===== src/rtl/cond_event_arbiter_pkg.sv =====
// Shared types and helpers for the condition/event arbiter.
// Optional build switch: COND_EVT_DROP_COUNT_EN.
package cond_evt_pkg;

  localparam logic EVT_FALL = 1'b0;
  localparam logic EVT_RISE = 1'b1;

  // Wide enough for the largest supported channel count (32).
  localparam int CH_MAX_W = 5;

  typedef struct packed {
    logic [CH_MAX_W-1:0] ch;
    logic                rise;
  } evt_t;

  typedef enum logic {
    ST_EMPTY = 1'b0,
    ST_FULL  = 1'b1
  } ost_e;

  function automatic logic [31:0] sat_add(
    input logic [31:0] a,
    input logic [31:0] b,
    input int unsigned w
  );
    logic [32:0] lim;
    logic [32:0] sum;
    lim = (33'd1 << w) - 33'd1;
    sum = {1'b0, a} + {1'b0, b};
    return (sum > lim) ? lim[31:0] : sum[31:0];
  endfunction

  function automatic logic [31:0] sat_inc(
    input logic [31:0] v,
    input int unsigned w
  );
    return sat_add(v, 32'd1, w);
  endfunction

endpackage


===== src/rtl/cond_event_arbiter_if.sv =====
// Event stream handshake bundle between arbiter and consumer.
// Optional build switch: COND_EVT_DROP_COUNT_EN (not used here).
interface cond_evt_if #(
  parameter int NCH = 4
) ();

  localparam int CHW = $clog2(NCH);

  logic           evt_valid_o;
  logic           evt_ready_i;
  logic [CHW-1:0] evt_ch_o;
  logic           evt_rise_o;

  modport master (
    output evt_valid_o,
    output evt_ch_o,
    output evt_rise_o,
    input  evt_ready_i
  );

  modport slave (
    input  evt_valid_o,
    input  evt_ch_o,
    input  evt_rise_o,
    output evt_ready_i
  );

endinterface


===== src/rtl/cond_event_arbiter_rr_arbiter.sv =====
// Combinational round-robin picker: first request at or after ptr.
// Optional build switch: COND_EVT_DROP_COUNT_EN (not used here).
module rr_arbiter #(
  parameter  int NCH = 4,
  localparam int CHW = $clog2(NCH)
) (
  input  logic [NCH-1:0] req_i,
  input  logic [CHW-1:0] ptr_i,
  output logic [NCH-1:0] gnt_oh_o,
  output logic [CHW-1:0] gnt_idx_o,
  output logic           any_o
);

  int j;

  always_comb begin
    gnt_oh_o  = '0;
    gnt_idx_o = '0;
    any_o     = 1'b0;
    j         = 0;
    for (int i = 0; i < NCH; i++) begin
      j = int'(ptr_i) + i;
      if (j >= NCH) j = j - NCH;
      if (!any_o && req_i[CHW'(j)]) begin
        any_o               = 1'b1;
        gnt_idx_o           = CHW'(j);
        gnt_oh_o[CHW'(j)]   = 1'b1;
      end
    end
  end

endmodule


===== src/rtl/cond_event_arbiter.sv =====
// Edge monitor with per-channel pending slot and round-robin event output.
// Optional build switch: COND_EVT_DROP_COUNT_EN adds drop_cnt_o.
module cond_event_arbiter
  import cond_evt_pkg::*;
#(
  parameter  int NCH   = 4,
  parameter  int CNT_W = 8,
  localparam int CHW   = $clog2(NCH)
) (
  input  logic             clk,
  input  logic             rst_n,
  input  logic [NCH-1:0]   cond_i,
  cond_evt_if.master       evt,
  output logic [NCH-1:0]   pend_o,
  output logic [NCH-1:0]   ovf_o,
  input  logic [CHW-1:0]   cnt_sel_i,
  output logic [CNT_W-1:0] cnt_o,
  input  logic             clr_i
`ifdef COND_EVT_DROP_COUNT_EN
  ,
  output logic [CNT_W-1:0] drop_cnt_o
`endif
);

  logic [NCH-1:0]   cond_q;
  logic [NCH-1:0]   pend_q, pend_d;
  logic [NCH-1:0]   type_q, type_d;
  logic [NCH-1:0]   ovf_q, ovf_d;
  logic [CNT_W-1:0] cnt_q [NCH];
  logic [CNT_W-1:0] cnt_d [NCH];
  logic [CHW-1:0]   ptr_q, ptr_d;
  ost_e             state_q, state_d;
  evt_t             out_q, out_d;

  logic [NCH-1:0]   edge_v;
  logic [NCH-1:0]   gnt_oh;
  logic [CHW-1:0]   gnt_idx;
  logic             gnt_any;
  logic             load, take, hs;
  logic [NCH-1:0]   clr_v, drop_v, store_v;

  rr_arbiter #(
    .NCH (NCH)
  ) u_rr (
    .req_i     (pend_q),
    .ptr_i     (ptr_q),
    .gnt_oh_o  (gnt_oh),
    .gnt_idx_o (gnt_idx),
    .any_o     (gnt_any)
  );

  assign edge_v = cond_i ^ cond_q;
  assign load   = (state_q == ST_EMPTY) || evt.evt_ready_i;
  assign take   = load && gnt_any;
  assign hs     = (state_q == ST_FULL) && evt.evt_ready_i;

  // A grant frees the slot this cycle, so a same-cycle edge is kept.
  assign clr_v   = take ? gnt_oh : '0;
  assign drop_v  = edge_v & pend_q & ~clr_v;
  assign store_v = edge_v & ~drop_v;

  always_comb begin
    pend_d = (pend_q & ~clr_v) | store_v;
    type_d = (type_q & ~store_v) | (cond_i & store_v);
    ovf_d  = clr_i ? '0 : (ovf_q | drop_v);
  end

  always_comb begin
    state_d = state_q;
    out_d   = out_q;
    ptr_d   = ptr_q;
    unique case (state_q)
      ST_EMPTY: begin
        if (take) state_d = ST_FULL;
      end
      ST_FULL: begin
        if (evt.evt_ready_i && !gnt_any) state_d = ST_EMPTY;
      end
      default: state_d = ST_EMPTY;
    endcase
    if (take) begin
      out_d.ch   = CH_MAX_W'(gnt_idx);
      out_d.rise = type_q[gnt_idx];
      ptr_d      = (gnt_idx == CHW'(NCH - 1)) ? '0 : gnt_idx + 1'b1;
    end
  end

  always_comb begin
    for (int c = 0; c < NCH; c++) begin
      cnt_d[c] = cnt_q[c];
      if (clr_i) begin
        cnt_d[c] = '0;
      end else if (hs && int'(out_q.ch) == c) begin
        cnt_d[c] = CNT_W'(sat_inc(32'(cnt_q[c]), CNT_W));
      end
    end
  end

`ifdef COND_EVT_DROP_COUNT_EN
  logic [CNT_W-1:0] drop_cnt_q, drop_cnt_d;

  always_comb begin
    drop_cnt_d = clr_i ? '0 :
      CNT_W'(sat_add(32'(drop_cnt_q), 32'($countones(drop_v)), CNT_W));
  end

  always_ff @(posedge clk or negedge rst_n) begin
    if (!rst_n) drop_cnt_q <= '0;
    else        drop_cnt_q <= drop_cnt_d;
  end

  assign drop_cnt_o = drop_cnt_q;
`endif

  always_ff @(posedge clk or negedge rst_n) begin
    if (!rst_n) begin
      cond_q  <= '0;
      pend_q  <= '0;
      type_q  <= '0;
      ovf_q   <= '0;
      ptr_q   <= '0;
      state_q <= ST_EMPTY;
      out_q   <= '0;
      for (int c = 0; c < NCH; c++) cnt_q[c] <= '0;
    end else begin
      cond_q  <= cond_i;
      pend_q  <= pend_d;
      type_q  <= type_d;
      ovf_q   <= ovf_d;
      ptr_q   <= ptr_d;
      state_q <= state_d;
      out_q   <= out_d;
      for (int c = 0; c < NCH; c++) cnt_q[c] <= cnt_d[c];
    end
  end

  always_comb begin
    cnt_o = '0;
    if (int'(cnt_sel_i) < NCH) cnt_o = cnt_q[cnt_sel_i];
  end

  assign evt.evt_valid_o = (state_q == ST_FULL);
  assign evt.evt_ch_o    = out_q.ch[CHW-1:0];
  assign evt.evt_rise_o  = out_q.rise;
  assign pend_o          = pend_q;
  assign ovf_o           = ovf_q;

endmodule


===== src/flat_wrapper.sv =====
// flat-port wrapper written by rule: the top's interface ports become plain ports
module cond_event_arbiter_flat import cond_evt_pkg::*;
#(
  parameter  int NCH   = 4,
  parameter  int CNT_W = 8,
  localparam int CHW   = $clog2(NCH)
)
  (clk, rst_n, cond_i, pend_o, ovf_o, cnt_sel_i, cnt_o, clr_i, evt_evt_valid_o, evt_evt_ch_o, evt_evt_rise_o, evt_evt_ready_i);
  cond_evt_if #(.NCH(NCH)) evt_i ();
  input  logic clk;
  input  logic rst_n;
  input  logic [NCH-1:0] cond_i;
  output logic [NCH-1:0] pend_o;
  output logic [NCH-1:0] ovf_o;
  input  logic [CHW-1:0] cnt_sel_i;
  output logic [CNT_W-1:0] cnt_o;
  input  logic clr_i;
  output wire logic [$bits(evt_i.evt_valid_o)-1:0] evt_evt_valid_o;
  output wire logic [$bits(evt_i.evt_ch_o)-1:0] evt_evt_ch_o;
  output wire logic [$bits(evt_i.evt_rise_o)-1:0] evt_evt_rise_o;
  input wire logic [$bits(evt_i.evt_ready_i)-1:0] evt_evt_ready_i;
  assign evt_evt_valid_o = evt_i.evt_valid_o;
  assign evt_evt_ch_o = evt_i.evt_ch_o;
  assign evt_evt_rise_o = evt_i.evt_rise_o;
  assign evt_i.evt_ready_i = evt_evt_ready_i;
  cond_event_arbiter #(.NCH(NCH), .CNT_W(CNT_W)) u_core (.clk(clk), .rst_n(rst_n), .cond_i(cond_i), .evt(evt_i), .pend_o(pend_o), .ovf_o(ovf_o), .cnt_sel_i(cnt_sel_i), .cnt_o(cnt_o), .clr_i(clr_i));
endmodule

===== config.mk =====
export PLATFORM = asap7
export DESIGN_NAME = cond_event_arbiter_flat
export DESIGN_NICKNAME = d
export VERILOG_FILES = /design/src/rtl/cond_event_arbiter_pkg.sv /design/src/rtl/cond_event_arbiter_if.sv /design/src/rtl/cond_event_arbiter_rr_arbiter.sv /design/src/rtl/cond_event_arbiter.sv /design/src/flat_wrapper.sv
export SDC_FILE = /design/constraint.sdc
export NUM_CORES = 1
export LEC_CHECK = 0
export BUFFER_PORTS_ARGS = -buffer_cell BUFx3_ASAP7_75t_R
export CORE_ASPECT_RATIO = 1.4
export CORE_MARGIN = 1
export CORE_UTILIZATION = 55
export CORNER = BC
export CTS_BUF_LIST = BUFx8_ASAP7_75t_R
export DETAILED_ROUTE_END_ITERATION = 10
export GPL_TIMING_DRIVEN = 1
export PLACE_DENSITY_LB_ADDON = 0.08
export SYNTH_ARGS = -nofsm -noshare
export SYNTH_HDL_FRONTEND = slang
export SYNTH_SLANG_ARGS = --single-unit

===== constraint.sdc =====
# times in ps, capacitances in fF
create_clock -name clk -period 190 [get_ports clk]
set_input_delay 28.5 -clock clk [delete_from_list [all_inputs] [get_ports clk]]
set_output_delay 28.5 -clock clk [all_outputs]
set_load 1 [all_outputs]

### Yosys cells after proc, flatten, opt, wreduce, memory -nomap -nowiden

Index checks and enable logic that the tools add are counted.

| cells by class | value |
|---|---|
| $add $sub $neg | 12 |
| $lt $le $gt $ge | 18 |
| equal/unequal tests | 4 |
| muxes and demuxes | 59 |
| bitwise operators | 18 |
| reduce and logical (&&, ||, !) cells | 24 |

Operators with widths:

| kind | number |
|---|---|
| 2-to-1 mux 8 bit | 14 |
| adder 8 x 1 -> 9 bit, second input constant | 4 |
| greater-than comparator 9 x 8 -> 1 bit, second input constant | 4 |
| AND 4 bit | 6 |
| 2-to-1 mux 4 bit | 6 |
| OR 4 bit | 6 |
| 2-to-1 mux 1 bit | 19 |
| 2-to-1 mux 2 bit | 9 |
| binary-select mux 8 bit (select 2 bit) | 1 |
| < comparator 2 x 4 -> 1 bit, second input constant | 4 |
| logical AND 1 bit | 14 |
| greater-or-equal comparator 3 bit, second input constant | 4 |
| inverter 4 bit | 3 |
| binary-select mux 1 bit (select 2 bit) | 5 |
| demux 1 bit (select 2 bit) | 4 |
| greater-or-equal comparator 2 x 1 -> 1 bit, second input constant | 4 |
| nonzero test 2 bit | 4 |
| subtractor 2 x 1 -> 2 bit, second input constant | 4 |
| adder 2 x 2 -> 3 bit, second input constant | 2 |
| == test 2 bit, second input constant | 3 |
| zero test 5 bit | 1 |
| zero test 1 bit | 4 |
| XOR 4 bit | 1 |
| adder 2 x 1 -> 3 bit, second input constant | 1 |
| 8 further kinds | 8 |

| word-level totals | value |
|---|---|
| flip-flop bits (word level) | 54 |

### Depth between registers and ports, before layout

Gate-level depths: netlist of run 1.

| logic depth | value |
|---|---|
| depth after elaboration | 24 |
| depth in mapped cells | 7 |

### Hierarchy

A second synthesis of run 1 with hierarchy kept.

| second synthesis, totals | value |
|---|---|
| cell total of the unflattened synthesis | 368 |
| area total of the unflattened synthesis | 49.645 um2 |

By module, submodules not included:

| module | times used | cells an instance | area each (um2) |
|---|---|---|---|
| cond_event_arbiter | 1 | 341 | 47.035 |
| rr_arbiter | 1 | 27 | 2.610 |

### Least setup slack after synthesis of run 1

OpenSTA, ideal clock, no wires.

| timing path | value |
|---|---|
| path type | register to register |
| start | register u_core.cnt_q[24] (netlist bit) |
| end | register u_core.cnt_q[29] (netlist bit) |
| setup time | 14.8 ps |
| data arrival time | 180.4 ps |
| setup slack | -5.2 ps |
| stages on the path, launching flop included | 8 |
| buffers on the path | 1 |
| cells stage by stage | DFFASRHQNx1 -> BUFx6f -> OR4x1 -> OR5x1 -> INVx1 -> OR2x2 -> OR4x1 -> AND3x2 |

| between the ends | value |
|---|---|
| cells in the longest elaborated chain, start to end | 5 |

Ends and longest elaborated chain:

| what | line | RTL |
|---|---|---|
| start, declared | cond_event_arbiter.sv:29 | `logic [CNT_W-1:0] cnt_q [NCH];` |
| adder 8 x 1 -> 9 bit * | cond_event_arbiter_pkg.sv:29 | `sum = {1'b0, a} + {1'b0, b};` |
| greater-than comparator 9 x 8 -> 1 bit | cond_event_arbiter_pkg.sv:30 | `return (sum > lim) ? lim[31:0] : sum[31:0];` |
| 2-to-1 mux 8 bit * | cond_event_arbiter_pkg.sv:30 |  |
| 2-to-1 mux 8 bit * | cond_event_arbiter.sv:93 | `end else if (hs && int'(out_q.ch) == c) begin` |
| 2-to-1 mux 8 bit * | cond_event_arbiter.sv:91 | `if (clr_i) begin` |

Every way passes the cells marked *; elsewhere a longest branch is shown, timed or not. The select of a mux whose other input is x is not followed.
A chain may end at the register's enable or synchronous reset.

### Final worst setup path of run 1

| timing path | value |
|---|---|
| start | register u_core.cnt_q[11] (netlist bit) |
| end | output cnt_o[3] |

| between the ends | value |
|---|---|
| cells in the longest elaborated chain, start to end | 3 |

Ends and longest elaborated chain:

| what | line | RTL |
|---|---|---|
| binary-select mux 8 bit (select 2 bit) | cond_event_arbiter.sv:139 | `if (int'(cnt_sel_i) < NCH) cnt_o = cnt_q[cnt_sel_i];` |
| 2-to-1 mux 8 bit (implied by the code) (2 in series) | cond_event_arbiter.sv:139 |  |
| end, declared | flat_wrapper.sv:16 | `output logic [CNT_W-1:0] cnt_o;` |

Every way passes these cells. The select of a mux whose other input is x is not followed.

==> flow_summary.toml, run 1 <==
[cts]
htree_levels = 2
cts_tree = "built"
clockBufferDepth = 2
clk_latency_ps = 37
cts_buffers = 5
path_clk_slew_ps = 15
clock-sinks = 54
ctsRootBufferMaster = "BUFx8"

[route]
drt_pre_antenna_iters = 4
via_count = 3408
routed_wl_um = 871
postRouteAntennaNets = 0
first_iter_violations = 129
wire_per_inst_um = 1.64
drc = 0
drt-vias-per-instance = 6.42

[timing]
fin_crit_sh_pct = 99.8
fin_crit_ps = 190
maxSlewHeadroom_pct = 51.6
drv_slew = 0
fmax_ghz = 5.27
worstMarginPinSlew_ps = 155
tns_ps = 0
whs_ps = -0.344
final-setup-viol-count = 0
setup_ws_ps = 0.288
rsz0062_at_grt = "true"
hold_viol = 1
worst_clock_skew_ps = 2.17

[global_routing]
grt_pass1_vias = 3173
grt_first_pass_wirelength_mm = 1.42
m3_usage_pct = 20.4
grt.m2_usage_pct = 17.1
gr-total-overflow = 0
grt_max_degree = 55
grt.m4_usage_pct = 2.27
grt_usage_pct = 8.63
busiest_layer = "M3"

[synth]
ys_ff_latch = 54
syn_area_per_cell_um2 = 0.138
synthDistinctLibCells = 30
syn_inst = 332
syn-cell-area_um2 = 45.7
ys_warn_count = 1
synth_seq_area_share_pct = 44.8

[cells_and_area]
area_growth_pct = 24.1
nFillCells = 454
antenna_cells = 0
nNetsFinal = 463
final_cells = 531
stdcell_area_um2 = 56.7
drive_above_1_share_pct = 34.4

[placement]
gp_congestion = 0.561
dp_cells = 507
port_buffers = 29
postPlaceCellArea_um2 = 54.3
place_ws_ps = 2.79
dp_hpwl_um = 645

[floorplan]
start_util_pct = 56.6
ios = 30
die_x_um = 9.71
die_h_um = 12.8
coreArea_um2 = 80.7
die_area_um2 = 124
num_rows = 39

[critical_path]
end_kind = "output port"
path_class = "register to output port"
required_ps = 162
crit_arrival_ps = 161
cp-start-kind = "register"
worstPathMaxFanout = 2

[pwr]
irDropWorstVdd_v = 0.00784
power_density_nw_per_um2 = 20100
power_leakage_uw = 0.0320

[status]
violations = "hold timing"
status = "complete, but fails checks"

[run]
drv_cap = 0

[min_path]
hp-class = "primary input to async pin"
## registers in the layout (all words and copies together) (netlist names)
name,cells
u_core.cnt_q,32
u_core.cond_q,4
u_core.evt.evt_ch_o,2
u_core.evt.evt_rise_o,1
u_core.evt.evt_valid_o,1
u_core.ovf_o,4
u_core.pend_o,4
u_core.ptr_q,2
u_core.type_q,4
## cell type report
class,instances,area [um2],share of cell area (%)
sequential,54,20.5,36.1
clock buffer,5,0.875,1.54
timing repair buffer,84,7.35,13.0
inverter,41,1.84,3.24
multi-input combinational,213,21.4,37.8
clock inverter,2,0.117,0.206
tap,78,2.27,4.01
tie,54,2.36,4.16
## metal layers
metal  part of all wire [%]  routed length (um)
M2                       33                 287
M3                       57                 499
M4                      8.2                  71
M5                      1.5                  13
M6                        0                   0
M7                        0                   0
## stage by stage
step / util [%] / total power [uW] / hold slack (ps)
finish: 70.3 / 1140 / -0.344
CTS: 69.2 / 1120 / 1.41
floorplan: - / 757 / 11.6
global route: 70.3 / 1180 / 0.882
global placement: 67.2 / 851 / 30.8
detailed placement: 67.2 / 857 / 30.7
## Yosys cell counts
cell type | number | area (um2)
OR3x2 | 1 | 0.102
AO221x1 | 1 | 0.146
AO21x2 | 3 | 0.306
NOR3x1 | 1 | 0.160
INVx2 | 3 | 0.175
AOI221x1 | 1 | 0.204
AOI211x1 | 1 | 0.175
OR4x1 | 11 | 1.12
OA21x2 | 12 | 1.22
AND2x4 | 1 | 0.146
OR5x1 | 2 | 0.233
XOR2x2 | 5 | 0.802
AND2x2 | 2 | 0.175
AND3x2 | 3 | 0.306
NOR2x1 | 21 | 1.84
NAND2x1 | 32 | 2.80
AND3x1 | 8 | 0.700
BUFx3 | 10 | 0.875
OR2x2 | 4 | 0.350
OR3x1 | 28 | 2.45
AO21x1 | 24 | 2.10
DFFASRHQNx1 | 54 | 20.5
AO32x1 | 2 | 0.233
TIEHIx1 | 1 | 0.0437
BUFx6f | 2 | 0.292
BUFx2 | 11 | 0.802
INVx1 | 38 | 1.66
OA211x2 | 28 | 3.27
OAI21x1 | 13 | 1.52
AOI21x1 | 9 | 1.05
## critical path, stage by stage, from the launching register on
cell and delay, ps:
DFFASRHQNx1 43, BUFx3 16, NAND2x1 7, OA211x2 29
AO21x1 16, BUFx3 13
## power breakdown
part	switching (uW)	internal (uW)
clock	139	124
sequential	49.5	353
combinational	235	242
## path summary, 6_finish.rpt
path	start	end	slack, ps	cells past startpoint
setup / recovery	u_core.cnt_q[11]	cnt_o[3]	0.3	5
setup reg to reg	u_core.pend_o[2]	u_core.type_q[0]	4	6
hold reg to reg	u_core.ovf_o[0]	u_core.ovf_o[0]	40	1
min in group clk	cond_i[0]	u_core.cond_q[0]	2	2
max in group asynchronous	rst_n	u_core.cnt_q[11]	145	1
hold / removal	rst_n	u_core.cnt_q[0]	-0.3	1
## repair_timing
action	CTS	global route
setup buffers	4	9
hold buffers	4	0
resized for setup	0	3
setup endpoints to repair	5	14
pin swaps	0	3
endpoints found under the hold margin	4	0
## cells by family (layout without fill, tap and decap cells)
kind of cell              after synthesis  count (layout)  share of synthesized area, %
buffers and inverters                  64             132                          8.32
DFF                                    54              54                          44.8
AOI/OAI and AO/OA                      94              94                          22.4
other                                   1              54                        0.0957
xor gates and xnor gates                5               5                          1.75
and+or+nand+nor                       114             114                          22.7
## placed cells by master (no fill, tap or decap), drive strengths merged
master,n
TIEHI,54
XOR2,5
OR5,2
OA21,12
INV,43
NAND2,32
AOI21,9
AO21,27
DFFASRHQN,54
OA211,28
BUF,89
OR3,29
NOR3,1
OR2,4
NOR2,21
AND2,3
AND3,11
OAI21,13
AO221,1
OR4,11
AOI211,1
AO32,2
AOI221,1
No activity file was read; power rests on OpenSTA's default activity.
==> run 2, diff against run 1 <==
Settings changed: SETUP_SLACK_MARGIN set to 5.0.
==> run 2 against run 1 <==
The flow finishes with violations (setup timing). Fmax fell by 0.28%. Worst hold slack improved by 1.7 ps. Power rose by 3.9%. Critical endpoint unchanged. Global-route usage grew 0.38 points. Register-to-register slack improved by 3 ps. Setup slack lost 0.53 ps. Clock power grew 4%. Sequential cell count stayed put. Critical path depth unchanged. Die area is the same. Largest cell class unchanged. Design area is 3.2% higher.
==> flow_summary.toml, run 2 (synthesis gave the netlist of run 1 again) <==
[status]
status = "complete, but fails checks"
violations = "setup timing"

[timing]
whs_ps = 1.34
fin_crit_ps = 190
fin_crit_sh_pct = 100
fmax_ghz = 5.26
final-setup-viol-count = 1
hold_viol = 0
drv_slew = 0
tns_ps = -0.237
maxSlewHeadroom_pct = 59.5
worstMarginPinSlew_ps = 130
worst_clock_skew_ps = 2.18
rsz0062_at_grt = "true"
setup_ws_ps = -0.237

[critical_path]
path_delay_family = "flip-flops"
crit_slowest_cell = "DFFASRHQNx1"
required_ps = 162
cp-start-kind = "register"
reg2regPathDepth = 6
crit_arrival_ps = 162
end_kind = "output port"
cp_common_cell = "BUFx3"
critPathBufInv = 2
cp.depth = 5
cp_cell_sequence = "BUFx3, NAND2x1, OA211x2, AO21x1, BUFx3"
worstPathMaxFanout = 2
path_class = "register to output port"
crit_path_max_incr_delay_ps = 44

[placement]
dp_cells = 508
gp_congestion = 0.553
dp_hpwl_um = 645
postPlaceCellArea_um2 = 54.4
port_buffers = 29

[cells_and_area]
drive_above_1_share_pct = 38.4
nNetsFinal = 478
largest_reg_flops = 32
area_growth_pct = 28.1
final_cell_mix = "BUFx3 (91), DFFASRHQNx1 (54), TIEHIx1 (54)"
fin_util_pct = 72.5
final_common_cell = "BUFx3"
final_cells = 547
regMostFlops = "u_core.cnt_q"
antenna_cells = 0
stdcell_area_um2 = 58.6

[route]
drc = 0
drt_pre_antenna_iters = 4
wire_per_inst_um = 1.61
routed_wl_um = 880
via_count = 3469
drt-vias-per-instance = 6.34
first_iter_violations = 65
postRouteAntennaNets = 0

[cts]
cts_buffers = 5
htree_levels = 2
clk_latency_ps = 38
clockBufferDepth = 2
clock-sinks = 54
ctsRootBufferMaster = "BUFx8"
path_clk_slew_ps = 15
cts_tree = "built"

[pwr]
pwr-share-seq_pct = 33.4
p_int_uw = 748
clkPwrFrac_pct = 23.0
pwr-share-comb_pct = 43.6
switching_share_pct = 36.9
power_leakage_uw = 0.0345
irDropWorstVdd_v = 0.00772
power_density_nw_per_um2 = 20300
power_switching_uw = 438

[floorplan]
die_x_um = 9.71
num_rows = 39
die_h_um = 12.8
ios = 30
coreArea_um2 = 80.7
start_util_pct = 56.6
die_area_um2 = 124

[global_routing]
gr-total-overflow = 0
grt_pass1_vias = 3234
grt_usage_pct = 9.01
grt_max_degree = 55
grt_first_pass_wirelength_mm = 1.47

[min_path]
hp-class = "primary input to register"
whs_path_depth = 2

[run]
drv_cap = 0
## run 2: cell types whose count changed in the layout (fill, tap and decap cells not counted), moves of 2 or more
cell,previous run,this run
BUFx3,79,91
OR3x1,26,24
OR3x2,3,5
INVx2,5,7
BUFx6f,1,3
INVx1,38,35
## run 2: worst paths after layout
kind	start	end	slack [ps]
min in group asynchronous	rst_n	u_core.ovf_o[0]	3
worst min-delay path	cond_i[3]	u_core.cond_q[3]	1
worst min register to register	u_core.ovf_o[0]	u_core.ovf_o[0]	40
worst max register to register	u_core.pend_o[1]	u_core.type_q[0]	7
worst max-delay path	u_core.cnt_q[11]	cnt_o[3]	-0.2
max in group asynchronous	rst_n	u_core.cnt_q[5]	155
## run 2: power groups by stage
| stage | clock network [uW] | registers (uW) | logic, uW |
|---|---|---|---|
| final | 273 | 396 | 517 |
| after floorplan | 0 | 386 | 371 |
| after global placement | 0 | 408 | 449 |
| after detailed placement | 0 | 408 | 454 |
| after global routing | 289 | 400 | 540 |
| after CTS | 275 | 396 | 498 |
## run 2: repair_timing
item | in CTS | in global routing
hold buffers | 4 | 1
endpoints found under the setup margin | 17 | 24
setup buffers | 15 | 11
endpoints found under the hold margin | 4 | 1
resized for setup | 8 | 5
pin swaps | 8 | 16
## run 2: area by class of cell
cell class / instances / area (um2)
flip-flops and latches: 54 / 20.5
inverters: 41 / 1.90
tie cells: 54 / 2.36
well taps: 78 / 2.27
fillers: 457 / 22.2
repair buffers: 99 / 8.76
clock buffers: 5 / 0.875
multi-input cells: 213 / 21.7
clock inverters: 3 / 0.204
## run 2: per-layer routing
metal  vias to the layer above  global-route usage [%]  wire length, um
M1                        1348                       -                -
M2                        1946                    18.0              276
M3                         161                    20.3              502
M4                          14                    2.75               79
M5                           0                    2.69               21
M6                           0                       0                0
M7                           -                       0                0
## run 2: stage by stage
step                      setup WS (ps)  power (uW)
after floorplan                   -2.88         757
after global placement             4.06         857
after CTS                        -0.266        1170
after global routing              -7.12        1230
final                            -0.237        1190
after detailed placement           2.05         863
## run 2: worst reg2reg max path: stages (launching register included)
cell and delay (ps):
DFFASRHQNx1 50, AND2x4 19, AND3x4 21, NOR2x2 8, OA211x2 33, OA211x2 25
OR3x2 23
==> run 3, diff against run 2 <==
Settings changed: CORE_UTILIZATION 55 to 45, REMOVE_ABC_BUFFERS set to 1.
==> run 3 against run 2 <==
The flow still finishes with violations (setup timing). Sequential share of layout area fell by 0.26 points. Largest power group unchanged. Combinational power fell by 3%. Highest routed layer unchanged. Critical endpoint unchanged. Cell count rose by 1.6%. Sequential power barely moved.
==> flow_summary.toml, run 3 (synthesis gave the netlist of run 1 again) <==
[floorplan]
die_h_um = 13.9
die_area_um2 = 146
ios = 30
coreArea_um2 = 98.4
die_x_um = 10.5
start_util_pct = 46.5
num_rows = 43

[cells_and_area]
final_common_cell = "BUFx3"
drive_above_1_share_pct = 38.3
largest_reg_flops = 32
final_cells = 556
regMostFlops = "u_core.cnt_q"
final_cell_mix = "BUFx3 (91), DFFASRHQNx1 (54), TIEHIx1 (54)"
stdcell_area_um2 = 59.0
nFillCells = 578
area_growth_pct = 29.0
regArea_um2 = 20.5
nNetsFinal = 479
antenna_cells = 0
multiInputGateArea_um2 = 21.7

[status]
violations = "setup timing"
status = "complete, but fails checks"

[critical_path]
path_class = "register to output port"
cp-start-kind = "register"
worstPathMaxFanout = 2
required_ps = 162
crit_arrival_ps = 165
end_kind = "output port"

[timing]
setup_ws_ps = -3.90
drv_slew = 0
tns_ps = -12.9
maxSlewHeadroom_pct = 55.2
rsz0062_at_grt = "true"
final-setup-viol-count = 4
fin_crit_ps = 194
worst_clock_skew_ps = 4.18
worstMarginPinSlew_ps = 143
hold_viol = 0
fin_crit_sh_pct = 102
fmax_ghz = 5.16

[route]
drt_pre_antenna_iters = 4
first_iter_violations = 63
drt-vias-per-instance = 6.20
drc = 0
postRouteAntennaNets = 0
via_count = 3445
wire_per_inst_um = 1.59
routed_wl_um = 886

[placement]
gp_congestion = 0.568
dp_cells = 515
dp_hpwl_um = 645
postPlaceCellArea_um2 = 54.6
port_buffers = 29

[cts]
cts_buffers = 5
clk_latency_ps = 40
path_clk_slew_ps = 20
clockBufferDepth = 2
htree_levels = 2
clock-sinks = 54
cts_tree = "built"
ctsRootBufferMaster = "BUFx8"

[min_path]
hp-class = "primary input to register"

[pwr]
power_density_nw_per_um2 = 20000
power_leakage_uw = 0.0351
irDropWorstVdd_v = 0.00734

[global_routing]
grt_usage_pct = 7.60
gr-total-overflow = 0
grt_first_pass_wirelength_mm = 1.45
grt_max_degree = 55
grt_pass1_vias = 3257

[run]
drv_cap = 0
-- run 3: worst max-delay path, cell delays in order, from the launching register on --
cell         delay [ps]
DFFASRHQNx1          46
BUFx3                17
NAND2x1               6
OA211x2              27
AO21x1               16
BUFx3                13
-- run 3: stage by stage --
step	utilization (%)	hold slack [ps]	total power (uW)	worst slack, ps
2_1_floorplan	-	11.6	714	-14.2
3_5_place_dp	55.5	30.6	872	0.947
5_1_grt	59.9	0.305	1220	-4.26
4_1_cts	58.6	0.925	1170	-0.142
6_report	59.9	1.89	1180	-3.90
3_3_place_gp	55.5	30.5	870	1.94
-- run 3: metal layers --
metal	track usage [%]	vias up	wire length, um
M1	-	1350	-
M2	15.0	1931	309
M3	17.7	152	502
M4	2.08	12	60
M5	1.72	0	14
M6	0	0	0
M7	0	-	0
-- run 3: power breakdown --
group / switching, uW / internal, uW
Combinational: 244 / 257
Sequential: 42.3 / 353
Clock: 139 / 146
Total: 425 / 756
-- run 3: area by class of cell --
| class | instances | share of cell area, % |
|---|---|---|
| Tie cell | 54 | 4.00 |
| Tap cell | 86 | 4.25 |
| Inverter | 41 | 3.19 |
| Sequential cell | 54 | 34.7 |
| Multi-Input combinational cell | 213 | 36.8 |
| Clock inverter | 2 | 0.173 |
| Timing Repair Buffer | 100 | 15.1 |
| Clock buffer | 6 | 1.78 |
-- run 3: what timing repair did --
action,in CTS,in global routing
cloned,0,0
endpoints found under the setup margin,14,26
gates resized for setup,3,9
setup buffers,18,11
endpoints found under the hold margin,4,1
pin swaps,8,16
hold buffers,4,1
-- run 3: final timing paths --
| kind | start | endpoint | slack (ps) | depth (start not counted) |
|---|---|---|---|---|
| max in group asynchronous | rst_n | u_core.cnt_q[19] | 150 | 1 |
| max | u_core.cnt_q[11] | cnt_o[3] | -4 | 5 |
| min in group asynchronous | rst_n | u_core.cnt_q[0] | 3 | 1 |
| max reg2reg | u_core.pend_o[2] | u_core.type_q[0] | 5 | 6 |
| min reg2reg | u_core.ovf_o[0] | u_core.ovf_o[0] | 41 | 1 |
| min | cond_i[2] | u_core.cond_q[2] | 2 | 2 |
